<file path="config.mk">
export PLATFORM = asap7
export DESIGN_NAME = ahb_slave_if
export DESIGN_NICKNAME = d
export VERILOG_FILES = /design/src/rtl/ahb_slv_pkg.sv /design/src/rtl/ahb_addr_decode.sv /design/src/rtl/ahb_slave_if.sv
export SDC_FILE = /design/constraint.sdc
export NUM_CORES = 1
export LEC_CHECK = 0
export ABC_AREA = 0
export ABC_CLOCK_PERIOD_IN_PS = 230
export BUFFER_PORTS_ARGS = -buffer_cell BUFx2_ASAP7_75t_R
export CAP_MARGIN = 20
export CORE_MARGIN = 0.5
export CORE_UTILIZATION = 46
export CORNER = TC
export CTS_BUF_LIST = BUFx8_ASAP7_75t_R
export CTS_CLUSTER_DIAMETER = 10
export DETAILED_ROUTE_END_ITERATION = 10
export GPL_ROUTABILITY_DRIVEN = 0
export PLACE_DENSITY = 0.79
export SLEW_MARGIN = 20
export SYNTH_ARGS = -nofsm -noshare
export SYNTH_HDL_FRONTEND = slang
export SYNTH_SLANG_ARGS = --single-unit
</file>
<file path="constraint.sdc">
# times in ps, capacitances in fF
create_clock -name Hclk -period 230 [get_ports Hclk]
set_input_delay 11.5 -clock Hclk [delete_from_list [all_inputs] [get_ports Hclk]]
set_output_delay 11.5 -clock Hclk [all_outputs]
set_load 5 [all_outputs]
</file>
<file path="src/rtl/ahb_slv_pkg.sv">
// rtl/ahb_slv_pkg.sv - shared encodings, FSM states and address map for the AHB slave interface
package ahb_slv_pkg;

    typedef enum logic [1:0] {
        HTRANS_IDLE   = 2'd0,
        HTRANS_BUSY   = 2'd1,
        HTRANS_NONSEQ = 2'd2,
        HTRANS_SEQ    = 2'd3
    } htrans_e;

    localparam logic [1:0] HRESP_OKAY  = 2'd0;
    localparam logic [1:0] HRESP_ERROR = 2'd1;

    typedef enum logic [2:0] {
        S_IDLE   = 3'd0,
        S_DPHASE = 3'd1,
        S_REQ    = 3'd2,
        S_DONE   = 3'd3,
        S_ERR1   = 3'd4,
        S_ERR2   = 3'd5
    } state_e;

    // Regions are decoded on Haddr[31:24] only
    localparam logic [7:0] REG0_BASE  = 8'h80;
    localparam logic [7:0] REG0_LIMIT = 8'h83;
    localparam logic [7:0] REG1_BASE  = 8'h84;
    localparam logic [7:0] REG1_LIMIT = 8'h87;
    localparam logic [7:0] REG2_BASE  = 8'h88;
    localparam logic [7:0] REG2_LIMIT = 8'h8B;

    localparam logic [2:0] SEL_NONE = 3'b000;
    localparam logic [2:0] SEL_REG0 = 3'b001;
    localparam logic [2:0] SEL_REG1 = 3'b010;
    localparam logic [2:0] SEL_REG2 = 3'b100;

endpackage

</file>
<file path="src/rtl/ahb_addr_decode.sv">
// rtl/ahb_addr_decode.sv - combinational region decode of the upper address byte
module ahb_addr_decode
    import ahb_slv_pkg::*;
(
    input  logic [7:0] addr_hi,
    output logic [2:0] sel,
    output logic       out_of_range
);

    always_comb begin
        sel = SEL_NONE;
        if (addr_hi >= REG0_BASE && addr_hi <= REG0_LIMIT) begin
            sel = SEL_REG0;
        end else if (addr_hi >= REG1_BASE && addr_hi <= REG1_LIMIT) begin
            sel = SEL_REG1;
        end else if (addr_hi >= REG2_BASE && addr_hi <= REG2_LIMIT) begin
            sel = SEL_REG2;
        end
    end

    assign out_of_range = (sel == SEL_NONE);

endmodule

</file>
<file path="src/rtl/ahb_slave_if.sv">
// rtl/ahb_slave_if.sv - AHB-Lite responder issuing one req/ack back-end transaction per transfer
// Optional back-end ack timeout with AHB_SLV_TIMEOUT_EN.
module ahb_slave_if
    import ahb_slv_pkg::*;
#(
    parameter int DATA_W      = 32,
    parameter int TIMEOUT_CYC = 16
) (
    input  logic              Hclk,
    input  logic              Hresetn,
    input  logic              Hwrite,
    input  logic              Hreadyin,
    input  logic [1:0]        Htrans,
    input  logic [31:0]       Haddr,
    input  logic [DATA_W-1:0] Hwdata,
    output logic [DATA_W-1:0] Hrdata,
    output logic              Hreadyout,
    output logic [1:0]        Hresp,
    output logic              bk_req,
    output logic              bk_write,
    output logic [31:0]       bk_addr,
    output logic [DATA_W-1:0] bk_wdata,
    output logic [2:0]        bk_sel,
    input  logic              bk_ack,
    input  logic [DATA_W-1:0] bk_rdata
);

    state_e     state, next_state;
    logic [2:0] dec_sel;
    logic       dec_oor;
    logic       valid;
    logic       addr_phase;
    logic       accept;
    logic       timeout_hit;

    ahb_addr_decode u_decode (
        .addr_hi      (Haddr[31:24]),
        .sel          (dec_sel),
        .out_of_range (dec_oor)
    );

    assign valid      = Hreadyin && (Htrans == HTRANS_NONSEQ || Htrans == HTRANS_SEQ);
    assign addr_phase = (state == S_IDLE) || (state == S_DONE);
    assign accept     = addr_phase && valid && !dec_oor;

`ifdef AHB_SLV_TIMEOUT_EN
    localparam int TO_W = $clog2(TIMEOUT_CYC + 1);
    logic [TO_W-1:0] to_cnt;

    // Held at zero outside REQ so every REQ entry starts a fresh count
    always_ff @(posedge Hclk or negedge Hresetn) begin
        if (!Hresetn) begin
            to_cnt <= '0;
        end else if (state != S_REQ) begin
            to_cnt <= '0;
        end else begin
            to_cnt <= to_cnt + 1'b1;
        end
    end

    assign timeout_hit = (state == S_REQ) && (to_cnt == TO_W'(TIMEOUT_CYC - 1));
`else
    assign timeout_hit = 1'b0;
`endif

    always_comb begin
        next_state = state;
        Hreadyout  = 1'b1;
        Hresp      = HRESP_OKAY;
        case (state)
            S_IDLE, S_DONE: begin
                if (valid) next_state = dec_oor ? S_ERR1 : S_DPHASE;
                else       next_state = S_IDLE;
            end
            S_DPHASE: begin
                Hreadyout  = 1'b0;
                next_state = S_REQ;
            end
            S_REQ: begin
                Hreadyout = 1'b0;
                // A late ack on the timeout cycle still completes OKAY
                if (bk_ack)           next_state = S_DONE;
                else if (timeout_hit) next_state = S_ERR1;
            end
            S_ERR1: begin
                Hreadyout  = 1'b0;
                Hresp      = HRESP_ERROR;
                next_state = S_ERR2;
            end
            S_ERR2: begin
                Hresp      = HRESP_ERROR;
                next_state = S_IDLE;
            end
            default: next_state = S_IDLE;
        endcase
    end

    always_ff @(posedge Hclk or negedge Hresetn) begin
        if (!Hresetn) begin
            state    <= S_IDLE;
            bk_req   <= 1'b0;
            bk_write <= 1'b0;
            bk_addr  <= '0;
            bk_wdata <= '0;
            bk_sel   <= SEL_NONE;
            Hrdata   <= '0;
        end else begin
            state  <= next_state;
            bk_req <= (next_state == S_REQ);
            if (accept) begin
                bk_addr  <= Haddr;
                bk_write <= Hwrite;
                bk_sel   <= dec_sel;
            end
            if (state == S_DPHASE && bk_write) begin
                bk_wdata <= Hwdata;
            end
            if (state == S_REQ && bk_ack && !bk_write) begin
                Hrdata <= bk_rdata;
            end
        end
    end

endmodule

</file>
[Word-level counts from Yosys, hierarchy flattened]
Index checks and enable logic that the tools add are counted.
W data, S select, Z words.
Storage, ports and cells
  latch bits: 0
  bits of input ports: 103
  memories kept: 0
  output and inout bits: 104
  bits in read-only memories: 0
  register bits after elaboration: 104
  word-level logic and storage cells: 48
  bits in writable memories: 0
Operators by class
  multiplexer cells: 9
  bitwise gates (word level): 0
  add/subtract/negate cells: 0
  equal/unequal tests: 8
  magnitude comparators: 6
  divide/modulo/power cells: 0
  shift operators: 0
  multiply operators: 0
  reduce and logical (&&, ||, !) cells: 18
Operator list (number)
  $ge A8 B8 Y1 const B: 3
  $le A8 B8 Y1 const B: 3
  $mux W3: 6
  $pmux W3 S4: 1
  $eq A3 B2 Y1 const B: 3
  $logic_and A1 B1 Y1: 9
  $eq A3 B3 Y1 const B: 2
  $logic_not A3 Y1: 2
  $eq A2 B2 Y1 const B: 2
  $reduce_or A2 Y1: 2
  $eq A3 B1 Y1 const B: 1
  $reduce_or A3 Y1: 1
  $logic_not A1 Y1: 2
  $logic_or A1 B1 Y1: 2
  $mux W1: 2

[Depth between registers and ports, before layout]
Gate-level depths: netlist (run 1).
  depth in word-level cells: 10
  mapped depth: 6
  mapped depth without buffers: 4

[Cells and area by module]
Synthesis (run 1) repeated with hierarchy kept, for this count alone.
Unflattened totals
  cells, all modules: 465
  area total of the unflattened synthesis: 68.249 um^2
Modules (own cells, without submodules)
  ahb_slave_if: cells an instance 455, area an instance 67.432 um^2, sequential area each 39.424 um^2, times used 1
  ahb_addr_decode: cells an instance 10, area an instance 0.816 um^2, sequential area each 0.000 um^2, times used 1

[Worst setup path before layout (run 1)]
No wires, ideal clock.
  path type: register to register
  start: reg state[0]
  end: reg bk_sel[1]
  buffers on the path: 0
  period minus slack after synthesis: 242.4 ps
  slack: -12.4 ps
  library setup time: 19.0 ps
  data required time: 211.0 ps
  arrival time: 223.5 ps
  cell stages (with the launch flop): 5
  cells stage by stage: DFFASRHQNx1 > XNOR2x1 > AND4x2 > AND4x2 > OA21x2
Between the ends
  cells in the longest elaborated chain, start to end: 4
  elaborated cells between the ends (all ways): 5
  classes of those cells: 1 x eq/ne; 4 x reduce/logical
RTL lines
  start, declared: line ahb_slave_if.sv:28  | state_e state, next_state;
  start signal, assigned: line ahb_slave_if.sv:108  | state <= next_state;
  $eq A3 B2 Y1 or $logic_not A3 Y1 (tied branches): line ahb_slave_if.sv:43  | assign addr_phase = (state == S_IDLE) || (state == S_DONE);
  $logic_or A1 B1 Y1 *: line ahb_slave_if.sv:43
  $logic_and A1 B1 Y1 * (2 in a row): line ahb_slave_if.sv:44  | assign accept = addr_phase && valid && !dec_oor;
  end signal, assigned: line ahb_slave_if.sv:113  | bk_sel <= dec_sel;
  end, declared: line ahb_slave_if.sv:23  | output logic [2:0] bk_sel,
Every way passes the cells marked *; elsewhere a longest branch is shown, timed or not.
A chain may end at the register's enable or synchronous reset.

[Worst setup path after layout (run 1)]
  start: reg state[0]
  end: reg bk_wdata[28]
Between the ends
  cells in the longest elaborated chain, start to end: 2
RTL lines
  $eq A3 B1 Y1: line ahb_slave_if.sv:115  | if (state == S_DPHASE && bk_write) begin
  $logic_and A1 B1 Y1: line ahb_slave_if.sv:115
  end signal, assigned: line ahb_slave_if.sv:116  | bk_wdata <= Hwdata;
  end, declared: line ahb_slave_if.sv:22  | output logic [DATA_W-1:0] bk_wdata,
No other way between the ends.

==> reports/metrics.cfg, run 1 <==
[sta]
fin_ws_ps = -17.27
fin_crit_ps = 247.3
setup_viol = 96
hold_viol = 0
period_share_pct = 107.5
maxSlewViolCount = 0
tightestPinTransition_ps = 132.7
finClkSkew_ps = 2.828
finalSetupTns_ps = -1029
rsz0062_at_grt = yes
maxSlewHeadroom_pct = 58.53
fmax_mhz = 4044

[synth]
netlist_top_cells_area = DFFASRHQNx1 59%, AO21x1 8.5%, NOR2x1 8.4%
yosysSeqAreaShare_pct = 59.25
ys_seq_elements = 104
yosysTopAreaCell = DFFASRHQNx1
postSynthAreaPerCell_um2 = 0.1482
syn-cell-area_um2 = 66.54
ys_warn_count = 1
synth.top_cell.area_share_pct = 59.25
synth_cells = 449
synth_cell_type_count = 25

[power_and_ir_drop]
seq_power_share_pct = 33.9
pwr-share-comb_pct = 52.9
ir_worst_vdd_mv = 7.655
p_int_mw = 1.532
powerDensity_mw_per_mm2 = 23960
p_total_mw = 2.653
cellLeakagePower_nw = 92.10
clkPwrFrac_pct = 13.1
switching_power_mw = 1.122
switching_share_pct = 42.27

[cts]
clkTransAtPathRegs_ps = 22
cts-root-buf = BUFx8
cts_buffers = 9
cts_tree = built
h-tree-depth = 3
clock-sinks = 104
clock_latency_ps = 54
cts_buffer_depth = 2

[route]
vias_per_cell = 6.024
wl_m3_um = 1009
drtAntennaViolNets = 0
drt-total-wl_um = 1905
vias = 6319
wl_m4_um = 235
drc = 0
wire_per_inst_um = 1.816
initialDrtViolationCount = 81
m2_length_um = 533
first_pass_iters = 4
highest_layer = M5

[setup_path]
crit_end = bk_wdata[28]
startpoint_type = flop
critPathCaptureType = flop
r2r_start = state[0]
timing.rr.end = bk_wdata[28]
r2r_slack_ps = -17
reg2regPathDepth = 7
crit_path_max_fanout = 8
cp.arrival_ps = 297
required_ps = 279
critical_path_class = reg -> reg
critPathLaunch = state[0]

[place]
io_buffers = 204
post-dp-hpwl_um = 1039
placed_area_um2 = 88.52

[floorplan]
num_rows = 44
dieArea_um2 = 169.7
die_height_um = 13.03
io_pins = 207
fp.coreArea_um2 = 141.8
start_util_pct = 46.94
die_x_um = 13.03

[global_routing]
grt_max_degree = 30
grt_usage_pct = 13.45
grt_first_pass_wirelength_um = 2850
grt-ovfl-total = 0
grt_pass1_vias = 6209

[cells_and_area]
drive_gt1_share_pct = 54.53
area_delta_synth_final_pct = 66.41
regArea_um2 = 39.42
antenna_cells = 0
stdcell_area_um2 = 110.7
multi_input_area_um2 = 22.21
fin_nets = 1059
final_util_pct = 78.11
fillCellCount = 527

[outcome]
outcome = complete, but fails checks
violations = negative setup slack

[flow_run]
max-cap-violations = 0

[hold_path]
hp-start = Haddr[5]
min_path_type = in -> reg

routing by layer:
| layer | vias to the layer above | GRT usage [%] |
|---|---|---|
| M7 | - | 0 |
| M6 | 0 | 0 |
| M5 | 0 | 5.109 |
| M4 | 166 | 3.782 |
| M3 | 615 | 30.27 |
| M2 | 3274 | 26.24 |
| M1 | 2264 | - |
power by group through the flow:
stage          Sequential (mW)  Clock, mW  Combinational, mW
2_1_floorplan            0.862          0              0.854
3_3_place_gp             0.873          0               1.15
3_5_place_dp             0.875          0               1.17
4_1_cts                  0.879      0.349               1.34
5_1_grt                  0.910      0.365               1.45
6_report                 0.901      0.349               1.40
Yosys cell counts (all sizes together):
master / n
INV: 110
DFFASRHQN: 104
AO21: 91
NOR2: 64
AND3: 28
BUF: 24
AND2: 5
OA21: 5
AND4: 4
NAND2: 3
AOI21: 2
AND5: 1
NAND3: 1
NOR3: 1
OA211: 1
OAI22: 1
OR3: 1
TIEHI: 1
TIELO: 1
XNOR2: 1
per-stage QoR:
stage	setup slack (ps)	cells	hold WS (ps)
final	-17.27	1049	4.358
after global routing	-24.21	1049	3.142
after CTS	-13.54	1042	3.284
after detailed placement	-14.20	844	26.15
after global placement	-8.765	844	26.16
after floorplan	-12.45	552	-9.663
cells in the final DEF (no fill, tap or decap), types with 2 or more instances in the layout:
cell type	instances
AO21x2	26
AND3x1	27
BUFx12f	13
NOR2x1	20
INVx5	2
BUFx6f	20
INVx1	108
AND2x2	5
NOR2x2	44
AOI21x1	2
TIEHIx1	104
AO21x1	65
BUFx8	10
DFFASRHQNx1	104
BUFx3	19
AND4x2	4
INVx2	4
OA21x2	5
NAND2x1	2
BUFx2	364
worst max-delay path: stages (launching register included):
cell and delay (ps):
DFFASRHQNx1 69, BUFx3 30, INVx2 8, AND4x2 41, BUFx12f 27, BUFx12f 23, NOR2x2 12, AO21x1 25
how the worst min path moves through the flow:
stage                 endpoint  slack (ps)  cells after the start
CTS                  Hrdata[8]           3                      5
floorplan            Hrdata[0]         -10                      0
finish              bk_addr[5]           4                      4
global route        bk_addr[5]           3                      4
detailed placement   bk_sel[0]          26                      2
global placement     bk_sel[0]          26                      2
sequential cells by signal (all words and copies together) (netlist names):
| signal | flops |
|---|---|
| bk_addr | 32 |
| bk_write | 1 |
| state | 3 |
| Hrdata | 32 |
| bk_wdata | 32 |
| bk_req | 1 |
| bk_sel | 3 |
what timing repair did:
action                                  in CTS  in global routing
gates cloned                                14                  2
hold endpoints to repair                   124                  0
endpoints found under the setup margin      98                102
pin swaps                                   15                  6
gates resized for setup                     79                 30
hold buffers                               162                  0
setup buffers                                6                  5
layout make-up:
class	count	area share (%)
Clock buffer	10	1.580
Multi-Input combinational cell	209	20.05
Inverter	110	4.371
Tap cell	88	2.317
Clock inverter	6	0.6452
Tie cell	105	4.147
Timing Repair Buffer	417	31.28
Sequential cell	104	35.60
cells by family (layout without fill, tap and decap cells):
kind of cell | count (synthesis) | in the layout | share of synthesized area [%]
xor+xnor | 1 | 1 | 0.2629
buf+inv | 134 | 543 | 11.42
simple gates | 108 | 108 | 14.90
other cells | 2 | 105 | 0.1315
compound gates | 100 | 100 | 14.04
flops | 104 | 104 | 59.25
(Power assumes the default switching activity.)
==> run 2: changes to the inputs <==
Settings changed: ABC_CLOCK_PERIOD_IN_PS 230 to 260, CORE_UTILIZATION 46 to 51, PLACE_DENSITY 0.79 to 0.83.
Clock period 230 ps to 260 ps, I/O delays scaled along.
==> run 2 against run 1 <==
Compared with the run above: the run still ends with negative setup slack unresolved; sequential cell count stayed put; clock power is 12% lower; count of clock-buffer cells in the layout is 1 higher; global-route usage is 0.11 points lower; first-iteration DRC count is 23% higher; non-clock buffer count is 37 lower; cell count is 3.9% lower; critical path type unchanged; largest cell class unchanged; highest routed layer unchanged.
==> reports/metrics.cfg, run 2 (synthesis results as in run 1) <==
[place]
pre_cts_slack_ps = 11.51
placed_area_um2 = 87.58
io_buffers = 204
post-dp-hpwl_um = 1008
dp.cells = 830

[cells_and_area]
largestRegisters = Hrdata: 32 flops, bk_addr: 32 flops, bk_wdata: 32 flops
fillCellCount = 527
fin_nets = 1022
regArea_um2 = 39.42
layout_common_cells = 364 x BUFx2, 111 x INVx1, 104 x DFFASRHQNx1, 104 x TIEHIx1, 65 x AO21x1
mostFrequentLayoutCell = BUFx2
area_delta_synth_final_pct = 52.89
multi_input_area_um2 = 19.44
drive_gt1_share_pct = 47.29
stdcell_count = 1008
stdcell_area_um2 = 101.7
antenna_cells = 0

[outcome]
violations = negative setup slack
outcome = complete, but fails checks

[route]
first_pass_iters = 3
drtAntennaViolNets = 0
vias = 5861
initialDrtViolationCount = 100
vias_per_cell = 5.814
drt-total-wl_um = 1617
drc = 0
wire_per_inst_um = 1.604

[sta]
setup_viol = 10
maxSlewHeadroom_pct = 53.77
fin_ws_ps = -6.316
maxSlewViolCount = 0
finClkSkew_ps = 3.701
period_share_pct = 102.4
hold_ws_ps = 2.236
fin_crit_ps = 266.3
tightestPinTransition_ps = 147.9
hold_viol = 0
fmax_mhz = 3755
rsz0062_at_grt = yes

[setup_path]
critPathCaptureType = flop
critical_path_class = reg -> reg
path_cells = BUFx3 > INVx1 > AND4x1 > BUFx24 > NOR2x1 > AO21x1
cp_top_family = buffers and inverters
crit_buf_inv = 3
critPathSlowestCell = DFFASRHQNx1
crit_path_max_incr_delay_ps = 68
r2r_slack_ps = -6
startpoint_type = flop
required_ps = 308
cp.arrival_ps = 314
crit_path_max_fanout = 64

[flow_run]
max-cap-violations = 0

[global_routing]
grt-ovfl-total = 0
grt_pass1_vias = 5738
grt_usage_pct = 13.34
grt_max_degree = 65
grt_first_pass_wirelength_um = 2595

[power_and_ir_drop]
powerDensity_mw_per_mm2 = 21210
ir_worst_vdd_mv = 7.298
p_total_mw = 2.158
cellLeakagePower_nw = 74.71

[floorplan]
io_pins = 207
fp.coreArea_um2 = 128.6
dieArea_um2 = 154.3
start_util_pct = 51.75
die_height_um = 12.42
die_x_um = 12.42
num_rows = 42

[hold_path]
min_path_type = in -> reg

[cts]
cts_tree = built
cts-root-buf = BUFx8
clock-sinks = 104
clkTransAtPathRegs_ps = 19
cts_buffer_depth = 2
clock_latency_ps = 55
h-tree-depth = 3
cts_buffers = 9

-- run 2: final cells by class --
cell class	instances	area share, %
Clock buffer	11	1.892
Clock inverter	5	0.3726
Inverter	110	4.729
Multi-Input combinational cell	209	19.10
Sequential cell	104	38.75
Tap cell	84	2.408
Tie cell	105	4.514
Timing Repair Buffer	380	28.23
-- run 2: worst reg2reg max path: stages, from the launching register on --
cell         delay, ps
DFFASRHQNx1         68
BUFx3               28
INVx1                9
AND4x1              38
BUFx24              33
NOR2x1              55
AO21x1              27
-- run 2: final timing paths --
kind,from,depth (start not counted),to
hold reg to reg,bk_addr[27],1,bk_addr[27]
setup reg to reg,state[0],6,bk_wdata[23]
setup / recovery,state[0],6,bk_wdata[23]
min in group asynchronous,Hresetn,4,bk_wdata[8]
hold / removal,Haddr[31],3,bk_sel[1]
max in group asynchronous,Hresetn,4,bk_addr[18]
-- run 2: report_power, final --
group | internal (mW) | total, mW | switching, mW
sequential | 0.654 | 0.767 | 0.113
clock | 0.151 | 0.308 | 0.156
combinational | 0.448 | 1.08 | 0.635
total | 1.25 | 2.16 | 0.904
-- run 2: timing repair --
action,CTS,global route
setup buffers,0,1
resized for setup,0,1
setup endpoints to repair,0,12
hold buffers,161,0
endpoints found under the hold margin,128,0
-- run 2: through the flow --
| step | util (%) | setup TNS, ps |
|---|---|---|
| 2_1_floorplan | - | 0 |
| 3_3_place_gp | 68.11 | 0 |
| 3_5_place_dp | 68.11 | 0 |
| 4_1_cts | 79.02 | 0 |
| 5_1_grt | 79.12 | -8.451 |
| 6_report | 79.12 | -31.63 |
-- run 2: layer usage --
metal / vias up / routed length (um) / GRT usage (%)
M5: 0 / 68 / 3.725
M3: 530 / 871 / 30.06
M7: - / 0 / 0
M1: 2190 / - / -
M6: 0 / 0 / 0
M2: 3027 / 484 / 26.80
M4: 114 / 193 / 4.530
==> run 3: changes to the inputs <==
Settings changed: CORE_ASPECT_RATIO from default to 1.2.
==> run 3 against run 2 <==
Compared with the run above: the flow now finishes without violations; via count increased by 0.80%; total power increased by 2.3%; utilization increased by 0.95 points; first-iteration DRC count increased by 23%; register-to-register slack improved by 9 ps; critical path depth unchanged; cell count increased by 1.6%; sequential power about the same; setup slack improved by 9.1 ps; maximum frequency increased by 3.5%.
==> reports/metrics.cfg, run 3 (synthesis results as in run 1) <==
[setup_path]
crit_path_max_incr_delay_ps = 68
startpoint_type = flop
critPathSlowestCell = DFFASRHQNx1
crit_buf_inv = 3
critical_path_class = reg -> reg
critPathCaptureType = flop
crit_path_max_fanout = 32
cp_top_family = buffers and inverters
path_cells = BUFx3 > INVx1 > AND5x2 > BUFx24 > NOR2x1 > AO21x1
required_ps = 308
cp.arrival_ps = 306

[route]
wire_per_inst_um = 1.668
vias_per_cell = 5.770
drc = 0
m2_length_um = 522
vias = 5908
initialDrtViolationCount = 123
first_pass_iters = 4
drtAntennaViolNets = 0
wl_m4_um = 190
wl_m3_um = 897
drt-total-wl_um = 1708

[power_and_ir_drop]
powerDensity_mw_per_mm2 = 21410
cellLeakagePower_nw = 76.42
p_total_mw = 2.208
ir_worst_vdd_mv = 11.55

[floorplan]
fp.coreArea_um2 = 128.8
dieArea_um2 = 154.4
die_height_um = 13.51
num_rows = 46
die_x_um = 11.43
io_pins = 207
start_util_pct = 51.68

[sta]
maxSlewHeadroom_pct = 57.54
period_share_pct = 98.93
maxSlewViolCount = 0
finClkSkew_ps = 4.326
rsz0062_at_grt = no
fmax_mhz = 3888
finalSetupTns_ps = 0
hold_viol = 0
fin_crit_ps = 257.2
setup_viol = 0
tightestPinTransition_ps = 135.9

[global_routing]
grt_usage_pct = 13.56
grt_pass1_vias = 5760
grt_first_pass_wirelength_um = 2692
grt-ovfl-total = 0
grt_max_degree = 65

[cts]
cts_tree = built
h-tree-depth = 3
cts_buffer_depth = 2
clkTransAtPathRegs_ps = 20
cts_buffers = 9
clock_latency_ps = 55
cts-root-buf = BUFx8
clock-sinks = 104

[cells_and_area]
largestRegisters = Hrdata: 32 flops, bk_addr: 32 flops, bk_wdata: 32 flops
layout_common_cells = 365 x BUFx2, 111 x INVx1, 104 x DFFASRHQNx1, 104 x TIEHIx1, 65 x AO21x1
mostFrequentLayoutCell = BUFx2
antenna_cells = 0
stdcell_count = 1024
fin_nets = 1030
final_util_pct = 80.06
area_delta_synth_final_pct = 54.93
drive_gt1_share_pct = 48.07
stdcell_area_um2 = 103.1

[hold_path]
min_path_type = in -> reg

[place]
post-dp-hpwl_um = 1047
placed_area_um2 = 87.87
dp.cells = 840
io_buffers = 204

[flow_run]
max-cap-violations = 0

[outcome]
outcome = complete, no violations

-- run 3: cell types whose count changed in the layout (fill, tap and decap cells not counted), moves of 2 or more --
| cell | previous run | this run |
|---|---|---|
| NOR2x1 | 64 | 62 |
| INVx4 | 3 | 1 |
| BUFx3 | 8 | 15 |
| NOR2x2 | 0 | 2 |
-- run 3: layout make-up --
class | instances | area [um^2]
Inverter | 110 | 4.811
Multi-Input combinational cell | 209 | 19.73
Fill cell | 526 | 25.68
Timing Repair Buffer | 388 | 29.55
Tie cell | 105 | 4.593
Tap cell | 92 | 2.683
Clock buffer | 11 | 1.925
Clock inverter | 5 | 0.3791
Sequential cell | 104 | 39.42
-- run 3: repair_timing --
item	CTS	global route
hold buffers	161	1
resized for setup	0	3
setup buffers	0	5
endpoints found under the hold margin	124	1
setup endpoints to repair	0	23
-- run 3: tightest hold or removal path: cells and delay by family --
family          cells  cell delay, ps
buf+inv             2              32
simple gates        1              14
compound gates      1              19
-- run 3: metrics by stage --
step,hold WS [ps],setup WS [ps]
final,5.554,2.773
after global routing,3.120,1.651
after CTS,0.9469,5.285
after detailed placement,25.69,10.00
after global placement,25.67,13.61
after floorplan,-8.163,17.55
-- run 3: worst paths after layout --
kind | start | to | slack [ps] | cells after the start
max reg2reg | state[1] | Hrdata[12] | 3 | 6
max in group asynchronous | Hresetn | bk_wdata[15] | 193 | 4
min in group asynchronous | Hresetn | bk_wdata[20] | 11 | 4
max | state[1] | Hrdata[12] | 3 | 6
min | Haddr[11] | bk_addr[11] | 6 | 4
min reg2reg | bk_addr[27] | bk_addr[27] | 60 | 1
-- run 3: routing by layer --
metal	track usage [%]	vias up	part of all wire (%)
M7	0	-	0
M6	0	0	0
M5	5.321	0	5.7
M4	4.769	113	11
M3	30.19	523	53
M2	25.93	3066	31
M1	-	2206	-
-- run 3: where the power goes --
| group | switching [mW] | total [mW] | internal (mW) |
|---|---|---|---|
| logic | 0.651 | 1.13 | 0.475 |
| clock network | 0.160 | 0.312 | 0.152 |
| registers | 0.116 | 0.770 | 0.654 |
